[src/rtl/control_sequencer_if.sv]
// Bus between the control sequencer and its datapath/decoder environment.
// mem_ready is the valid for instr; the sequencer is ready whenever it sits in FETCH with hold low, and ir_load marks the transfer.
interface control_sequencer_if;
  logic        hold;
  logic [31:0] instr;
  logic        mem_ready;
  logic [4:0]  alu_status;
  logic [32:0] dec_ctrl;
  logic [31:0] ir;
  logic [1:0]  step;
  logic [4:0]  status;
  logic [32:0] ctrl;
  logic        ir_load;
  logic        halted;
  logic        fault;
  logic [1:0]  dbg_phase;

  modport master (
    input  hold, instr, mem_ready, alu_status, dec_ctrl,
    output ir, step, status, ctrl, ir_load, halted, fault, dbg_phase
  );

  modport slave (
    output hold, instr, mem_ready, alu_status, dec_ctrl,
    input  ir, step, status, ctrl, ir_load, halted, fault, dbg_phase
  );
endinterface

[src/rtl/control_sequencer.sv]
// Multi-cycle CPU sequencer: fetches into IR, steps the per-class decoders, selects the
// datapath control word, and owns status flags, halt detection and fetch/exec watchdogs.
module control_sequencer #(
  parameter int MAX_EXEC_CYCLES = 4,
  parameter int FETCH_TIMEOUT   = 15
) (
  input logic                 clock,
  input logic                 reset_n,
  control_sequencer_if.master bus
);
  typedef enum logic [1:0] {
    FETCH = 2'd0,
    EXEC  = 2'd1,
    HALT  = 2'd2,
    FAULT = 2'd3
  } phase_t;

  localparam int EW = $clog2(MAX_EXEC_CYCLES + 1);
  localparam int FW = $clog2(FETCH_TIMEOUT + 1);
  localparam logic [EW-1:0] EXEC_LAST  = EW'(MAX_EXEC_CYCLES - 1);
  localparam logic [FW-1:0] FETCH_LAST = FW'(FETCH_TIMEOUT - 1);
  localparam logic [32:0] FETCH_WORD = 33'h0_0000_0100;
  // reg_w, ram_w, pc_fs and status_load: everything that commits state downstream
  localparam logic [32:0] WRITE_MASK = 33'h0_0000_02B4;

  phase_t        phase;
  logic [1:0]    step;
  logic [31:0]   ir;
  logic [4:0]    status;
  logic [EW-1:0] exec_cnt;
  logic [FW-1:0] fetch_cnt;
  logic [1:0]    ns;
  logic [32:0]   ctrl_sel;

  assign ns = bus.dec_ctrl[1:0];

  always_ff @(posedge clock or negedge reset_n) begin
    if (!reset_n) begin
      phase     <= FETCH;
      step      <= 2'b00;
      ir        <= 32'h0;
      status    <= 5'b0;
      exec_cnt  <= '0;
      fetch_cnt <= '0;
    end else if (!bus.hold) begin
      case (phase)
        FETCH: begin
          if (bus.mem_ready) begin
            ir        <= bus.instr;
            step      <= 2'b00;
            exec_cnt  <= '0;
            fetch_cnt <= '0;
            phase     <= (bus.instr == 32'h0) ? HALT : EXEC;
          end else if (fetch_cnt == FETCH_LAST) begin
            fetch_cnt <= '0;
            phase     <= FAULT;
          end else begin
            fetch_cnt <= fetch_cnt + 1'b1;
          end
        end
        EXEC: begin
          if (bus.dec_ctrl[2]) status <= bus.alu_status;
          if (ns == 2'b00) begin
            exec_cnt <= '0;
            phase    <= FETCH;
          end else if (exec_cnt == EXEC_LAST) begin
            exec_cnt <= '0;
            phase    <= FAULT;
          end else begin
            step     <= ns;
            exec_cnt <= exec_cnt + 1'b1;
          end
        end
        HALT:  ;
        FAULT: ;
        default: ;
      endcase
    end
  end

  always_comb begin
    ctrl_sel = '0;
    case (phase)
      FETCH: begin
        ctrl_sel = FETCH_WORD;
        if (bus.mem_ready) ctrl_sel[5:4] = 2'b01;
      end
      EXEC:    ctrl_sel = bus.dec_ctrl;
      default: ctrl_sel = '0;
    endcase
  end

  assign bus.ctrl      = bus.hold ? (ctrl_sel & ~WRITE_MASK) : ctrl_sel;
  assign bus.ir_load   = (phase == FETCH) && bus.mem_ready && !bus.hold;
  assign bus.ir        = ir;
  assign bus.step      = step;
  assign bus.status    = status;
  assign bus.halted    = (phase == HALT);
  assign bus.fault     = (phase == FAULT);
  assign bus.dbg_phase = phase;
endmodule

[src/flat_wrapper.sv]
// flat-port wrapper written by rule: the top's interface ports become plain ports
module control_sequencer_flat 
#(
  parameter int MAX_EXEC_CYCLES = 4,
  parameter int FETCH_TIMEOUT   = 15
)
  (clock, reset_n, bus_hold, bus_instr, bus_mem_ready, bus_alu_status, bus_dec_ctrl, bus_ir, bus_step, bus_status, bus_ctrl, bus_ir_load, bus_halted, bus_fault, bus_dbg_phase);
  control_sequencer_if bus_i ();
  input logic clock;
  input logic reset_n;
  input wire logic [$bits(bus_i.hold)-1:0] bus_hold;
  input wire logic [$bits(bus_i.instr)-1:0] bus_instr;
  input wire logic [$bits(bus_i.mem_ready)-1:0] bus_mem_ready;
  input wire logic [$bits(bus_i.alu_status)-1:0] bus_alu_status;
  input wire logic [$bits(bus_i.dec_ctrl)-1:0] bus_dec_ctrl;
  output wire logic [$bits(bus_i.ir)-1:0] bus_ir;
  output wire logic [$bits(bus_i.step)-1:0] bus_step;
  output wire logic [$bits(bus_i.status)-1:0] bus_status;
  output wire logic [$bits(bus_i.ctrl)-1:0] bus_ctrl;
  output wire logic [$bits(bus_i.ir_load)-1:0] bus_ir_load;
  output wire logic [$bits(bus_i.halted)-1:0] bus_halted;
  output wire logic [$bits(bus_i.fault)-1:0] bus_fault;
  output wire logic [$bits(bus_i.dbg_phase)-1:0] bus_dbg_phase;
  assign bus_i.hold = bus_hold;
  assign bus_i.instr = bus_instr;
  assign bus_i.mem_ready = bus_mem_ready;
  assign bus_i.alu_status = bus_alu_status;
  assign bus_i.dec_ctrl = bus_dec_ctrl;
  assign bus_ir = bus_i.ir;
  assign bus_step = bus_i.step;
  assign bus_status = bus_i.status;
  assign bus_ctrl = bus_i.ctrl;
  assign bus_ir_load = bus_i.ir_load;
  assign bus_halted = bus_i.halted;
  assign bus_fault = bus_i.fault;
  assign bus_dbg_phase = bus_i.dbg_phase;
  control_sequencer #(.MAX_EXEC_CYCLES(MAX_EXEC_CYCLES), .FETCH_TIMEOUT(FETCH_TIMEOUT)) u_core (.clock(clock), .reset_n(reset_n), .bus(bus_i));
endmodule
[config.mk]
export PLATFORM = ihp-sg13g2
export DESIGN_NAME = control_sequencer_flat
export DESIGN_NICKNAME = d
export VERILOG_FILES = /design/src/rtl/control_sequencer_if.sv /design/src/rtl/control_sequencer.sv /design/src/flat_wrapper.sv
export SDC_FILE = /design/constraint.sdc
export NUM_CORES = 1
export LEC_CHECK = 0
export ABC_AREA = 1
export BUFFER_PORTS_ARGS = -buffer_cell sg13g2_buf_4
export CORE_MARGIN = 20
export CORE_UTILIZATION = 40
export CTS_CLUSTER_DIAMETER = 30
export CTS_CLUSTER_SIZE = 4
export DETAILED_ROUTE_END_ITERATION = 16
export HOLD_SLACK_MARGIN = 0.06
export PLACE_DENSITY_LB_ADDON = 0.2
export SYNTH_ARGS = -nofsm -noshare
export SYNTH_HDL_FRONTEND = slang
export SYNTH_SLANG_ARGS = --single-unit
export TNS_END_PERCENT = 30
[constraint.sdc]
create_clock -name clock -period 2.2 [get_ports clock]
set_input_delay 0.11 -clock clock [delete_from_list [all_inputs] [get_ports clock]]
set_output_delay 0.11 -clock clock [all_outputs]
set_load 0.03 [all_outputs]
[ihp-sg13g2_excerpts/config.mk]
# From ihp-sg13g2/config.mk (excerpt)
# The design's config.mk overrides what is set with ?=.
export DONT_USE_CELLS += \
sg13g2_lgcp_1 \
sg13g2_sighold \
sg13g2_slgcp_1 \
sg13g2_dfrbp_2
export MIN_ROUTING_LAYER    ?= Metal2
export MAX_ROUTING_LAYER    ?= Metal5
[ihp-sg13g2_excerpts/tech.lef]
# From ihp-sg13g2/lef/sg13g2_tech.lef (excerpt)
LAYER Metal2
  TYPE ROUTING ;
  DIRECTION VERTICAL ;
  PITCH 0.48 ;
  WIDTH 0.20 ;
END Metal2
LAYER Metal3
  TYPE ROUTING ;
  DIRECTION HORIZONTAL ;
  PITCH 0.42 ;
  WIDTH 0.20 ;
END Metal3
LAYER Metal4
  TYPE ROUTING ;
  DIRECTION VERTICAL ;
  PITCH 0.48 ;
  WIDTH 0.20 ;
END Metal4
LAYER Metal5
  TYPE ROUTING ;
  DIRECTION HORIZONTAL ;
  PITCH 0.42 ;
  WIDTH 0.20 ;
END Metal5
# From ihp-sg13g2/lef/sg13g2_stdcell.lef (excerpt)
SITE CoreSite
  CLASS CORE ;
  SIZE 0.48 BY 3.78 ;
END CoreSite
[ihp-sg13g2_excerpts/setRC.tcl]
# From ihp-sg13g2/setRC.tcl (excerpt)
# kohm/um and pF/um, for estimates until the routed wires are extracted.
set_layer_rc -layer Metal2 -resistance 2.53519E-03 -capacitance 1.69121E-04
set_layer_rc -layer Metal3 -resistance 1.54329E-03 -capacitance 1.82832E-04
set_layer_rc -layer Metal4 -resistance 6.31424E-04 -capacitance 1.66454E-04
set_layer_rc -layer Metal5 -resistance 6.84051E-04 -capacitance 8.57431E-05
set_wire_rc -signal -resistance 2.07259E-03 -capacitance 1.73072E-04
set_wire_rc -clock -resistance 2.48603E-03 -capacitance 1.44812E-04
[ihp-sg13g2_excerpts/cells.lib]
/* An excerpt, not the whole library; the values are those that the flow read. It holds, for a
   selection of cell families, the type with the most total area after synthesis of run 1. It also
   covers part of the worst setup path after synthesis of run 1. Some of that path's arcs have their
   delay table, with only the index points near the path's slews and loads. The other tables are
   samples, cut to their first index points. Everything else is left out. */
/* ihp-sg13g2/lib/sg13g2_stdcell_typ_1p20V_25C.lib */
library (sg13g2_stdcell_typ_1p20V_25C) {
  delay_model : table_lookup;
  capacitive_load_unit (1,pf);
  leakage_power_unit : "1pW";
  time_unit : "1ns";
  voltage_unit : "1V";
  nom_temperature : 25;
  nom_voltage : 1.2;
  operating_conditions (sg13g2_stdcell_typ_1p20V_25C) {
    process : 1;
    temperature : 25;
    voltage : 1.2;
  }
  power_lut_template (POWER_7x7ds1) {
    variable_1 : input_transition_time;
    variable_2 : total_output_net_capacitance;
  }
  lu_table_template (TIMING_DELAY_7x7ds1) {
    variable_1 : input_net_transition;
    variable_2 : total_output_net_capacitance;
  }
  power_lut_template (passive_POWER_7x1ds1) {
    variable_1 : input_transition_time;
  }
  cell (sg13g2_a21oi_1) {
    area : 9.072;
    cell_leakage_power : 114.477;
    pin (Y) {
      direction : "output";
      function : "!((A1*A2)+B1)";
    }
    pin (A1) {
      direction : "input";
      capacitance : 0.00301392;
    }
    pin (A2) {
      direction : "input";
      capacitance : 0.00304949;
    }
    pin (B1) {
      direction : "input";
      capacitance : 0.00287829;
    }
  }
  cell (sg13g2_buf_2) {
    area : 9.072;
    pin (X) {
      direction : "output";
      function : "A";
      timing () {
        related_pin : "A";
        timing_sense : positive_unate;
        timing_type : combinational;
        cell_fall (TIMING_DELAY_7x7ds1) {
          index_1 ("0.0186, 0.0966");
          index_2 ("0.001, 0.0468");
          values ( \
            "0.0610477, 0.122568", \
            "0.0973287, 0.160149" \
          );
        }
      }
    }
    pin (A) {
      direction : "input";
      capacitance : 0.00261926;
    }
  }
  cell (sg13g2_dfrbpq_1) {
    area : 48.9888;
    cell_leakage_power : 510.516;
    pin (Q) {
      direction : "output";
      function : "IQ";
      timing () {
        related_pin : "CLK";
        timing_sense : non_unate;
        timing_type : rising_edge;
        cell_rise (TIMING_DELAY_7x7ds1) {
          index_1 ("0.0186, 0.0966, 0.174");
          index_2 ("0.039, 0.0648");
          values ( \
            "0.264872, 0.336742", \
            "0.303134, 0.374646", \
            "0.328671, 0.400172" \
          );
        }
      }
    }
    pin (CLK) {
      direction : "input";
      capacitance : 0.00276968;
      internal_power () {
        rise_power (passive_POWER_7x1ds1) {
          index_1 ("0.0186, 0.0966, 0.174");
          values ( \
            "0.0110468, 0.0106605, 0.0106869" \
          );
        }
      }
    }
    pin (D) {
      direction : "input";
      capacitance : 0.00141962;
    }
    pin (RESET_B) {
      direction : "input";
      capacitance : 0.00508666;
    }
    ff (IQ,IQN) {
      clear : "RESET_B'";
      clocked_on : "CLK";
      next_state : "D";
    }
  }
  cell (sg13g2_inv_1) {
    area : 5.4432;
    cell_leakage_power : 63.0032;
    pin (Y) {
      direction : "output";
      function : "!(A)";
      timing () {
        related_pin : "A";
        timing_sense : negative_unate;
        timing_type : combinational;
        cell_fall (TIMING_DELAY_7x7ds1) {
          index_1 ("0.0186, 0.0966, 0.174");
          index_2 ("0.001, 0.0234");
          values ( \
            "0.0198838, 0.0721482", \
            "0.0396842, 0.11785", \
            "0.0504068, 0.151895" \
          );
        }
      }
    }
    pin (A) {
      direction : "input";
      capacitance : 0.00286745;
    }
  }
  cell (sg13g2_inv_2) {
    area : 7.2576;
    pin (Y) {
      direction : "output";
      function : "!(A)";
      timing () {
        related_pin : "A";
        timing_sense : negative_unate;
        timing_type : combinational;
        cell_fall (TIMING_DELAY_7x7ds1) {
          index_1 ("0.0966, 0.174, 0.3294");
          index_2 ("0.001, 0.0468");
          values ( \
            "0.0342181, 0.117249", \
            "0.0429622, 0.15119", \
            "0.0539328, 0.201876" \
          );
        }
      }
    }
    pin (A) {
      direction : "input";
      capacitance : 0.00567488;
    }
  }
  cell (sg13g2_mux2_1) {
    area : 18.144;
    pin (X) {
      direction : "output";
      function : "(!S*A0)+(S*A1)";
      timing () {
        related_pin : "A0";
        timing_sense : positive_unate;
        timing_type : combinational;
        cell_rise (TIMING_DELAY_7x7ds1) {
          index_1 ("0.174, 0.3294, 0.6408");
          index_2 ("0.001, 0.0234, 0.039");
          values ( \
            "0.136505, 0.207222, 0.25115", \
            "0.170835, 0.242963, 0.286643", \
            "0.218396, 0.296652, 0.339802" \
          );
        }
      }
    }
    pin (A0) {
      direction : "input";
      capacitance : 0.00278055;
    }
    pin (A1) {
      direction : "input";
      capacitance : 0.00288461;
    }
    pin (S) {
      direction : "input";
      capacitance : 0.00505031;
    }
  }
  cell (sg13g2_nor2_1) {
    area : 7.2576;
    cell_leakage_power : 82.9235;
    pin (Y) {
      direction : "output";
      function : "!(A+B)";
      timing () {
        related_pin : "B";
        timing_sense : negative_unate;
        timing_type : combinational;
        cell_rise (TIMING_DELAY_7x7ds1) {
          index_1 ("0.0186, 0.0966, 0.174");
          index_2 ("0.001, 0.0234, 0.039");
          values ( \
            "0.0354437, 0.167884, 0.257977", \
            "0.0583183, 0.203188, 0.293381", \
            "0.0706742, 0.236449, 0.327929" \
          );
        }
      }
      internal_power () {
        related_pin : "B";
        rise_power (POWER_7x7ds1) {
          index_1 ("0.0186, 0.0966");
          index_2 ("0.001, 0.0234");
          values ( \
            "0.00214703, 0.00254861", \
            "0.00206685, 0.00230515" \
          );
        }
      }
    }
    pin (A) {
      direction : "input";
      capacitance : 0.00304068;
    }
    pin (B) {
      direction : "input";
      capacitance : 0.00291906;
    }
  }
}
**Word level (Yosys, flattened, before mapping)**

Cells that the tools add are included.

- Add/subtract/negate cells: 2
- Eq/ne operators: 10
- Mux-type cells: 19
- Bitwise gates (word level): 1
- Reduce and logical (&&, ||, !) cells: 13

Operators with widths:

| cell | number |
|---|---|
| 33-bit case mux with 2 select lines | 1 |
| 32-bit logical NOT | 1 |
| 2-bit two-way mux | 8 |
| 10-bit two-way mux | 1 |
| 3-bit two-way mux | 3 |
| 3-bit AND reduction | 3 |
| 4-bit two-way mux | 2 |
| 2-bit case mux with 2 select lines | 2 |
| 2-bit != test (second input constant) | 3 |
| 3-bit case mux with 2 select lines | 1 |
| 5-bit AND reduction | 1 |
| 4-bit by 1-bit adder with 4-bit output (second input constant) | 1 |
| 2-bit equality test (second input constant) | 2 |
| 4-bit equality test (second input constant) | 1 |
| 2-bit logical NOT | 2 |
| 4-bit AND reduction | 1 |
| 3-bit by 1-bit adder with 3-bit output (second input constant) | 1 |
| 3-bit by 2-bit equality test with 1-bit output (second input constant) | 1 |
| 3-bit by 1-bit != test with 1-bit output (second input constant) | 1 |
| 3-bit by 2-bit != test with 1-bit output (second input constant) | 1 |
| 2-bit by 1-bit equality test with 1-bit output (second input constant) | 1 |
| 1-bit logical AND | 2 |
| 2-bit AND reduction | 1 |
| 2-bit nonzero test | 1 |
| 3 further kinds | 3 |

- Bits in registers: 48
- Input port bits: 74
- Word-level logic and storage cells: 51

**Logic depth before layout (Yosys ltp)**

Gate-level depths: netlist of run 1.

- Word-level depth: 4
- Depth in mapped cells: 11
- Mapped depth without buffers: 11

**Worst setup path before layout of run 1**

No wires, ideal clock.

- Kind: register to register
- From: register u_core.phase[0] (netlist: u_core.bus.dbg_phase[0])
- To: register u_core.step[0] (netlist: u_core.bus.step[0])
- Setup time: 119 ps
- Arrival time: 1060 ps
- Data required time: 2081 ps
- Setup slack: 1020 ps
- Stages on the path, launching flop included: 7
- Clock period less this slack: 1180 ps
- Cell sequence: dfrbpq_1 -> inv_2 -> nor2_1 -> inv_1 -> buf_2 -> nor2_1 -> mux2_1

- Cells in the longest elaborated chain, start to end: 3
- Elaborated cells on any way between the ends: 8

RTL lines:

| element | line | RTL |
|---|---|---|
| start: declaration | control_sequencer.sv:26 | `phase_t phase;` |
| start signal: assignment | control_sequencer.sv:53 | `phase <= (bus.instr == 32'h0) ? HALT : EXEC;` |
| 2-bit by 1-bit equality test with 1-bit output / 2-bit logical NOT (equally long branches) | control_sequencer.sv:46 | `case (phase)` |
| 2-bit != test (no source line) / 2-bit nonzero test (equally long branches) | -- |  |
| 5-bit AND reduction (no source line) | -- |  |
| end signal: assignment | control_sequencer.sv:70 | `step <= ns;` |
| end: declaration | control_sequencer.sv:27 | `logic [1:0] step;` |

Parallel ways exist; a longest one is shown, timed or not.
A chain may end at the register's enable or synchronous reset.

**Worst setup path after layout of run 1**

- From: register u_core.phase[0] (netlist: u_core.bus.dbg_phase[0])
- To: output port bus_ctrl[13]

- Cells in the longest elaborated chain, start to end: 2
- Elaborated cells on any way between the ends: 3

RTL lines:

| element | line | RTL |
|---|---|---|
| 2-bit by 1-bit equality test with 1-bit output / 2-bit logical NOT (equally long branches) | control_sequencer.sv:83 | `case (phase)` |
| 33-bit case mux with 2 select lines * | control_sequencer.sv:83 |  |
| end: declaration | flat_wrapper.sv:19 | `output wire logic [$bits(bus_i.ctrl)-1:0] bus_ctrl;` |

Every way passes the cells marked *; elsewhere a longest branch is shown, timed or not.

**Cells and area after synthesis of run 1, for the excerpt's cell types**

Instances and area:

| cell | number | total area (um^2) |
|---|---|---|
| dfrbpq_1 | 48 | 2351.5 |
| nor2_1 | 50 | 362.9 |
| a21oi_1 | 37 | 335.7 |
| inv_1 | 50 | 272.2 |
| mux2_1 | 7 | 127.0 |
| buf_2 | 3 | 27.2 |
| inv_2 | 2 | 14.5 |
| types not in the excerpt (13) | 94 | 874.5 |
| total | 291 | 4365.4 |

**Cell delays on the worst setup path before layout of run 1**

No wires, ideal clock.

- Kind: register to register
- Launch clock arrival: 0.0000 ns

Arcs:

| cell | arc | transitions | input slew (ns) | fanout | output load (pF) | arc delay (ns) |
|---|---|---|---|---|---|---|
| dfrbpq_1 | CLK->Q | rise->rise | 0.0000 | 8 | 0.0573 | 0.3068 |
| inv_2 | A->Y | rise->fall | 0.2390 | 3 | 0.0089 | 0.0691 |
| nor2_1 | B->Y | fall->rise | 0.0524 | 4 | 0.0122 | 0.1144 |
| inv_1 | A->Y | rise->fall | 0.1284 | 2 | 0.0054 | 0.0615 |
| buf_2 | A->X | fall->fall | 0.0429 | 10 | 0.0273 | 0.1079 |
| nor2_1 | B->Y | fall->rise | 0.0542 | 2 | 0.0328 | 0.2384 |
| mux2_1 | A0->X | rise->rise | 0.2834 | 1 | 0.0014 | 0.1620 |

- Arrival time: 1.0601 ns
- Data required time: 2.0806 ns
- Setup slack: 1.0204 ns

==> results_dict.tcl, run 1 <==
set metrics [dict create \
    grt_setup_unrepaired "no" \
    post_synth.cell_area_avg_um2 15.00 \
    taps 0 \
    cts_resized 0 \
    drcViolationCount 0 \
    setup_total_negative_slack_ns 0 \
    dieWidth_um 144.5 \
    synthDistinctLibCells 20 \
    drv.max_cap_violation_count 0 \
    numPortBuffers 150 \
    power.density_cell_area_mw_per_mm2 255.2 \
    clock_sinks 48 \
    cts_buffers 9 \
    power.static_leakage_uw 0.2686 \
    finalSetupViolCount 0 \
    drv_fanout 0 \
    drt-wirelength-per-cell_um 24.52 \
    timing.final.crit_share 0.7006 \
    crit_path_max_fanout 8 \
    hold_viol 0 \
    status "finished, final reports clean" \
    tritoncts_clock_tree "done" \
    worst-slew-pin-transition_ns 0.2382 \
    place_congestion 0.5808 \
    fin_worst_skew_ns 0.004131 \
    share_of_layout_cells_above_drive_strength_1 0.3451 \
    grt_antenna_before_repair 0 \
    cts.root.buffer_cell "buf_4" \
    num_vias 2348 \
    fin_crit_ns 1.541 \
    post-cts-setup-buffer-count 0 \
    max_freq_mhz 648.8 \
    place_hpwl_um 10000 \
    netlist_instances 291 \
    num_rows 26 \
    synth_flop_cell "dfrbpq_1" \
    hold_path.class "in -> reg" \
    wire_length_of_the_first_global_routing_pass_um 17210 \
    postSynthNetCount 365 \
    pre_repair_dr_iteration_count 4 \
    floorplan.die_area_mm2 0.02087 \
    grt_overflow_total 0 \
    finalMaxSlewViolations 0 \
    postSynthRegisterBits 48 \
    synth_top_area_cell "dfrbpq_1" \
    cp.required_ns 2.09 \
    pin_count 151 \
    cp_data_arrival_time_ns 1.43 \
    postCtsHoldBufs 11 \
    kind_of_critical_path "reg -> out" \
    grt_pass1_vias 2410 \
    netlist_top_cells_area "dfrbpq_1, nor2_1, a21oi_1" \
    area_growth_pct 60.85 \
    cts_max_path_buffers 2 \
    global_route.usage.total 0.07541 \
    insertedDiodeCount 0 \
    power.ir.vdd_worst_uv 2860 \
    netlist_top_cells_count "inv_1, nor2_1, dfrbpq_1" \
    synth.yosys.seq_area_share 0.5387 \
    synth_largest_type_area_fraction 0.5387 \
    ant_nets 0 \
    maximum_number_of_pins_on_one_net_before_global_route_repair 9 \
    timing.slew.headroom 0.9050 \
    clk_latency_ns 0.22 \
    effective_utilization_at_floorplan 0.4264 \
    design.core.area_mm2 0.01024 \
    detail_route.wirelength_um 11790 \
    endpoint_kind "primary output" \
    initialDrtViolationCount 103 \
    mappedNetlistArea_mm2 0.004365 \
    cts.htree.levels 3 \
    die-height_um 144.5 \
    nets 557 \
    clk_pin_slew_ns 0.05 \
    fin_hold_ws_ns 0.06965 \
    vias_per_cell 4.881 \
    startpoint_type "register" \
    syn_warnings 1 \
]
[logic make-up after synthesis]
family                 after synthesis  synth area share
buffers and inverters               62            0.1022
multiplexers                         7           0.02909
flip-flops                          48            0.5387
AND/OR/NAND/NOR                    128            0.2328
AO/OA/AOI/OAI                       46           0.09724
[where the power goes]
group / total [µW] / switching [µW] / internal (µW)
clock network: 324 / 174 / 150
registers: 1220 / 16.0 / 1210
logic: 243 / 97.3 / 146
total: 1790 / 287 / 1500
[state kept, by name, summed over array words and instances (netlist names)]
signal,flops
u_core.bus.step,2
u_core.bus.ir,32
u_core.bus.dbg_phase,2
u_core.exec_cnt,3
u_core.fetch_cnt,4
u_core.bus.status,5
[path summary, 6_finish.rpt]
kind,endpoint,slack [ns],depth (start not counted),from
hold / removal,u_core.bus.ir[15],0.07,3,bus_instr[15]
min in group asynchronous,u_core.fetch_cnt[1],0.09,1,reset_n
hold reg to reg,u_core.exec_cnt[2],0.27,2,u_core.exec_cnt[2]
max in group asynchronous,u_core.bus.ir[27],1.56,3,reset_n
setup / recovery,bus_ctrl[13],0.66,7,u_core.bus.dbg_phase[0]
setup reg to reg,u_core.bus.ir[3],0.72,10,u_core.bus.dbg_phase[1]
[layout by cell type, fill, tap and decap left out]
cell	count
buf_1	17
a22oi_1	2
mux2_1	7
dlygate4sd3_1	23
nor2b_1	29
a21oi_1	37
buf_4	159
nand3_1	5
nor2_1	50
o21ai_1	6
inv_2	2
nand2_1	35
nor3_1	1
dfrbpq_1	48
inv_1	50
nor2_2	3
and2_1	3
nand2_2	1
buf_2	1
a21o_1	1
nand4_1	1
[stage by stage]
step           power, µW    util  cells  instance area (µm²)  worst slack [ns]
3_5_place_dp        1457  0.6365    449                 6516            0.7406
3_3_place_gp        1453  0.6365    449                 6516            0.8172
2_1_floorplan       1314       -    291                 4365             1.020
6_report            1792  0.6859    481                 7022            0.6587
5_1_grt             1854  0.6859    481                 7022            0.4944
4_1_cts             1796  0.6668    469                 6826            0.6338
[per-layer routing]
| layer | routed length, µm | global-route usage | vias to the layer above |
|---|---|---|---|
| Metal1 | - | - | 1311 |
| Metal3 | 4677 | 0.1114 | 21 |
| Metal2 | 7026 | 0.2014 | 1014 |
| Metal5 | 3 | 0 | - |
| Metal4 | 86 | 0 | 2 |
[worst max-delay path, stage by stage (launching register included)]
cell and delay [ns]:
dfrbpq_1 0.28, inv_2 0.07, nor2_1 0.14, inv_1 0.16, buf_1 0.16, buf_1 0.16, nor2b_1 0.10, buf_4 0.13
[final cells by class]
class,count,area [µm²]
clock buffers,9,130.6
fillers,487,3215
inverters,52,286.7
multi-input cells,181,1568
flip-flops and latches,48,2351
repair buffers,191,2685
(Power assumes the default switching activity.)
==> inputs of run 2 (changes only) <==
==> constraint.sdc (replaced) <==
create_clock -name clock -period 1.5 [get_ports clock]
set_input_delay 0.075 -clock clock [delete_from_list [all_inputs] [get_ports clock]]
set_output_delay 0.075 -clock clock [all_outputs]
set_load 0.03 [all_outputs]
==> run 2 against run 1 <==
  * Clock skew about the same
  * Setup slack got worse by 0.49 ns
  * Critical path depth unchanged
  * Worst hold slack improved by 0.038 ns
  * Combinational power rose by 58%
  * Flip-flop and latch count did not move
  * Wire length up 5.6%
  * Core utilization is 2.8 points higher
  * Die area stayed put
  * Non-clock buffer count is 18 higher
  * Largest cell class unchanged
  * Largest power group unchanged
==> results_dict.tcl, run 2 (synthesis results as in run 1) <==
set metrics [dict create \
    taps 0 \
    worst-slew-pin-transition_ns 0.2311 \
    post-cts-setup-buffer-count 0 \
    cts.htree.levels 3 \
    vias_per_cell 4.918 \
    insertedDiodeCount 0 \
    largest_register_ffs 32 \
    die-height_um 144.5 \
    floorplan.die_area_mm2 0.02087 \
    post-place-cells 452 \
    metal3_wirelength_um 5003 \
    drv_fanout 0 \
    startpoint_type "register" \
    cp_data_arrival_time_ns 1.26 \
    maximum_number_of_pins_on_one_net_before_global_route_repair 9 \
    power.share.sequential 0.673 \
    timing.slew.headroom 0.9078 \
    endpoint_kind "primary output" \
    crit_path_max_fanout 8 \
    hold_path.class "in -> reg" \
    global_route.usage.total 0.08162 \
    setup_total_negative_slack_ns 0 \
    cp_cell_sequence "inv_2 -> nor2_1 -> inv_1 -> buf_2 -> buf_1 -> nor2b_1 -> buf_4" \
    place_hpwl_um 10060 \
    grt.busiest_layer "Metal2" \
    cellInternalPower_uw 2229 \
    critical-path-top-delay-family "buffers and inverters" \
    fin_cells 499 \
    area_growth_pct 67.33 \
    ant_nets 0 \
    grt_antenna_before_repair 0 \
    power.ir.vdd_worst_uv 7424 \
    nets 575 \
    mostFrequentLayoutCell "buf_4" \
    cts_max_path_buffers 2 \
    largest_registers_in_the_final_layout "u_core.bus.ir: 32 flops, u_core.bus.status: 5 flops, u_core.fetch_cnt: 4 flops" \
    commonest_cells_after_routing_fill_and_taps_aside "buf_4, nor2_1, inv_1, dfrbpq_1, dlygate4sd3_1" \
    largest-register "u_core.bus.ir" \
    drt-wirelength-per-cell_um 24.95 \
    grt_setup_unrepaired "no" \
    design.core.area_mm2 0.01024 \
    power.static_leakage_uw 0.2538 \
    crit_path_start "u_core.bus.dbg_phase[0]" \
    worst_path_largest_cell_delay_ns 0.24 \
    numPortBuffers 150 \
    max_freq_mhz 751.7 \
    clock_sinks 48 \
    hold_viol 0 \
    worst_r2r_startpoint "u_core.bus.dbg_phase[1]" \
    switching_power_uw 439.5 \
    cts.root.buffer_cell "buf_4" \
    drv.max_cap_violation_count 0 \
    initialDrtViolationCount 128 \
    metal4WireLength_um 257 \
    metal2_usage 0.2196 \
    status "finished, final reports clean" \
    wire_length_of_the_first_global_routing_pass_um 18660 \
    fin_crit_ns 1.330 \
    pre_repair_dr_iteration_count 4 \
    pin_count 151 \
    wl_metal2_um 7190 \
    power.density_cell_area_mw_per_mm2 365.3 \
    tritoncts_clock_tree "done" \
    kind_of_critical_path "reg -> out" \
    share_of_layout_cells_above_drive_strength_1 0.3447 \
    effective_utilization_at_floorplan 0.4264 \
    num_vias 2454 \
    clk_latency_ns 0.23 \
    clock_power_share 0.182 \
    grt_overflow_total 0 \
    num_rows 26 \
    cp.required_ns 1.42 \
    finalSetupViolCount 0 \
    power_switching_share 0.1647 \
    min_from "bus_mem_ready" \
    place_congestion 0.5873 \
    gr-usage-metal3 0.1180 \
    combPwrFrac 0.144 \
    detail_route.wirelength_um 12450 \
    cts_buffers 9 \
    drcViolationCount 0 \
    timing.final.crit_share 0.8869 \
    use_metal4 0.001754 \
    fin_worst_skew_ns 0.004566 \
    grt_pass1_vias 2622 \
    finalMaxSlewViolations 0 \
    slack_of_the_worst_reg_to_reg_path_ns 0.25 \
    dieWidth_um 144.5 \
    cp_slowest_cell "dfrbpq_2" \
    critPathBufInv 5 \
    clk_pin_slew_ns 0.04 \
]
run 2: what timing repair did:
item,in CTS,in global routing
hold endpoints to repair,39,0
resized for setup,0,1
endpoints found under the setup margin,0,14
hold buffers,38,0
run 2: cell type report:
| cell class | instances | area (µm²) |
|---|---|---|
| Inverter | 52 | 286.7 |
| Multi-Input combinational cell | 181 | 1568 |
| Timing Repair Buffer | 209 | 2967 |
| Clock buffer | 9 | 130.6 |
| Sequential cell | 48 | 2353 |
| Fill cell | 485 | 2932 |
run 2: final timing paths:
kind                                                 to  depth (start not counted)
worst max-delay path                       bus_ctrl[14]                          7
worst min-delay path            u_core.bus.dbg_phase[0]                          4
worst max register to register        u_core.bus.ir[12]                          9
worst min register to register       u_core.exec_cnt[2]                          2
max in group asynchronous             u_core.bus.ir[16]                          4
min in group asynchronous              u_core.bus.ir[7]                          2
run 2: power groups by stage:
stage | Sequential [µW] | Combinational [µW] | Clock, µW
finish | 1800 | 385 | 487
global route | 1800 | 410 | 543
CTS | 1800 | 385 | 496
detailed placement | 1820 | 322 | 0
global placement | 1820 | 318 | 0
floorplan | 1860 | 68.9 | 0
run 2: routing by layer:
metal   vias to the layer above  share of wire
Metal1                     1346              -
Metal2                     1075           0.58
Metal3                       33           0.40
Metal4                        0          0.021
Metal5                        -              0
run 2: metrics by stage:
stage	hold slack, ns	total power [µW]	setup slack (ns)	area (µm²)	util
4_1_cts	0.09884	2677	0.08814	7303	0.7134
2_1_floorplan	0.1720	1928	0.3204	4365	-
6_report	0.1073	2668	0.1697	7305	0.7136
3_5_place_dp	0.2569	2138	0.2851	6552	0.6400
3_3_place_gp	0.2555	2133	0.3640	6552	0.6400
5_1_grt	0.1057	2752	0.01842	7305	0.7136
run 2: worst min-delay path, cell delays in order:
cell,delay (ns)
buf_4,0.06
nand3_1,0.04
nand2_1,0.05
nand2_1,0.04
==> inputs of run 3 (changes only) <==
--- a/config.mk
+++ b/config.mk
@@ -6,12 +6,12 @@
 export NUM_CORES = 1
 export LEC_CHECK = 0
 export ABC_AREA = 1
-export BUFFER_PORTS_ARGS = -buffer_cell sg13g2_buf_4
 export CORE_MARGIN = 20
 export CORE_UTILIZATION = 40
 export CTS_CLUSTER_DIAMETER = 30
 export CTS_CLUSTER_SIZE = 4
 export DETAILED_ROUTE_END_ITERATION = 16
+export DONT_BUFFER_PORTS = 1
 export HOLD_SLACK_MARGIN = 0.06
 export PLACE_DENSITY_LB_ADDON = 0.2
 export SYNTH_ARGS = -nofsm -noshare
==> run 3 against run 2 <==
  * The run now ends with max-fanout violations unresolved
  * Cell area fell by 27%
  * Critical path type unchanged
  * Fmax is 3.8% lower
  * Flip-flop and latch count unchanged
  * Critical endpoint is now bus_ctrl[29]
  * Combinational power fell by 55%
  * Core utilization decreased by 19 points
  * Clock power grew 1%
==> results_dict.tcl, run 3 (synthesis results as in run 1) <==
set metrics [dict create \
    stdcell_area_mm2 0.005309 \
    whs_endpoint "u_core.bus.dbg_phase[0]" \
    worst-slew-pin-transition_ns 0.3081 \
    cts.root.buffer_cell "buf_4" \
    slack_of_the_worst_reg_to_reg_path_ns 0.27 \
    wl_metal2_um 5810 \
    place_congestion 0.5914 \
    cp_data_arrival_time_ns 1.31 \
    drv.max_cap_violation_count 0 \
    startpoint_type "register" \
    tritoncts_clock_tree "done" \
    fin_hold_ws_ns 0.07381 \
    grt_setup_unrepaired "yes" \
    drcViolationCount 0 \
    clk_latency_ns 0.23 \
    nets 439 \
    timing.slew.headroom 0.8771 \
    clk_pin_slew_ns 0.05 \
    worst_r2r_endpoint "u_core.bus.ir[21]" \
    num_vias 2027 \
    endpoint_kind "primary output" \
    floorplan.die_area_mm2 0.02087 \
    grt_pass1_vias 2075 \
    critical-path-top-delay-family "buffers and inverters" \
    critPathBufInv 5 \
    metal4WireLength_um 148 \
    worst_path_largest_cell_delay_ns 0.24 \
    power.static_leakage_uw 0.3415 \
    cts_max_path_buffers 2 \
    metal3_wirelength_um 4435 \
    worst_r2r_startpoint "u_core.bus.dbg_phase[0]" \
    place_hpwl_um 8100 \
    min_from "bus_mem_ready" \
    initialDrtViolationCount 98 \
    num_rows 26 \
    insertedDiodeCount 0 \
    numPortBuffers 0 \
    pre_repair_dr_iteration_count 4 \
    finalSetupViolCount 0 \
    power.density_cell_area_mw_per_mm2 473.6 \
    cp_cell_sequence "inv_2 -> nor2_1 -> inv_1 -> buf_4 -> buf_8 -> buf_4 -> nor2b_1" \
    drt-wirelength-per-cell_um 28.63 \
    cts_buffers 9 \
    status "finished with violations" \
    kind_of_critical_path "reg -> out" \
    timing.reg2reg.worst_path_depth 8 \
    ant_nets 0 \
    die-height_um 144.5 \
    critical-path-top-cell-by-count "buf_4" \
    pin_count 151 \
    hold_viol 0 \
    power.ir.vdd_worst_uv 4397 \
    largest_register_ffs 32 \
    wire_length_of_the_first_global_routing_pass_um 15260 \
    largest_registers_in_the_final_layout "u_core.bus.ir: 32 flops, u_core.bus.status: 5 flops, u_core.fetch_cnt: 4 flops" \
    finalMaxSlewViolations 0 \
    share_of_layout_cells_above_drive_strength_1 0.05510 \
    violated_checks "max-fanout violations" \
    fin_crit_ns 1.383 \
    cp_slowest_cell "nor2b_1" \
    drv_fanout 1 \
    dpl-instance-area_mm2 0.004462 \
    grt_antenna_before_repair 0 \
    commonest_cells_after_routing_fill_and_taps_aside "nor2_1, inv_1, dfrbpq_1, dlygate4sd3_1, a21oi_1" \
    crit_path_max_fanout 8 \
    grt_overflow_total 0 \
    dieWidth_um 144.5 \
    effective_utilization_at_floorplan 0.4264 \
    area_growth_pct 21.61 \
    largest-register "u_core.bus.ir" \
    whs_path_depth 4 \
    vias_per_cell 5.584 \
    detail_route.wirelength_um 10390 \
    design.core.area_mm2 0.01024 \
    fin_worst_skew_ns 0.002518 \
    global_route.usage.total 0.06712 \
    max_freq_mhz 722.8 \
    timing.final.crit_share 0.9223 \
    cp.required_ns 1.42 \
    maximum_number_of_pins_on_one_net_before_global_route_repair 49 \
    clock_sinks 48 \
    cts.htree.levels 3 \
    hold_path.class "in -> reg" \
    design_power_total_uw 2514 \
    taps 0 \
]
[run 3: metrics by stage]
| step | setup WS [ns] | util | cells | setup TNS, ns |
|---|---|---|---|---|
| after floorplan | 0.3204 | - | 291 | 0 |
| after global placement | 0.2612 | 0.4358 | 312 | 0 |
| after detailed placement | 0.2254 | 0.4358 | 312 | 0 |
| after global routing | -0.01046 | 0.5186 | 363 | -0.03349 |
| after CTS | 0.04060 | 0.5124 | 361 | 0 |
| final | 0.1165 | 0.5186 | 363 | 0 |
[run 3: worst reg2reg max path: cells and delay by family (launching register included)]
kind                   cells  stage delay (ns)
AO/OA/AOI/OAI              1             0.10
AND/OR/NAND/NOR            3             0.24
flip-flops                 1             0.19
buffers and inverters      4             0.57
[run 3: how the worst max path moves through the flow]
stage / startpoint / endpoint / slack, ns / cells past startpoint
finish: u_core.bus.dbg_phase[0] / bus_ctrl[29] / 0.12 / 7
global route: u_core.bus.dbg_phase[0] / bus_ctrl[10] / -0.01 / 7
CTS: u_core.bus.dbg_phase[0] / bus_ctrl[4] / 0.04 / 7
detailed placement: u_core.bus.dbg_phase[0] / u_core.bus.ir[3] / 0.23 / 8
global placement: u_core.bus.dbg_phase[0] / u_core.bus.ir[30] / 0.26 / 8
floorplan: u_core.bus.dbg_phase[0] / u_core.bus.step[0] / 0.32 / 6
[run 3: layout make-up]
class                           count  area, µm²
Sequential cell                    48       2351
Clock buffer                        9      130.6
Inverter                           52      286.7
Multi-Input combinational cell    181       1568
Fill cell                         578       4928
Timing Repair Buffer               73      972.5
[run 3: repair_timing]
item                                    4_1_cts  5_1_grt
hold buffers                                 40        2
endpoints found under the hold margin        88       48
gates resized for setup                       0        1
setup buffers                                 0        0
endpoints found under the setup margin        0        5
[run 3: per-layer routing]
layer   up-vias  global-route usage  part of all wire
Metal5        -                   0                 0
Metal4        0                   0             0.014
Metal3       30              0.1039              0.43
Metal2      921              0.1730              0.56
Metal1     1076                   -                 -
[run 3: where the power goes]
| part | total [µW] | switching, µW | internal (µW) |
|---|---|---|---|
| Combinational | 174 | 69.5 | 104 |
| Clock | 494 | 273 | 221 |
| Sequential | 1850 | 75.1 | 1770 |
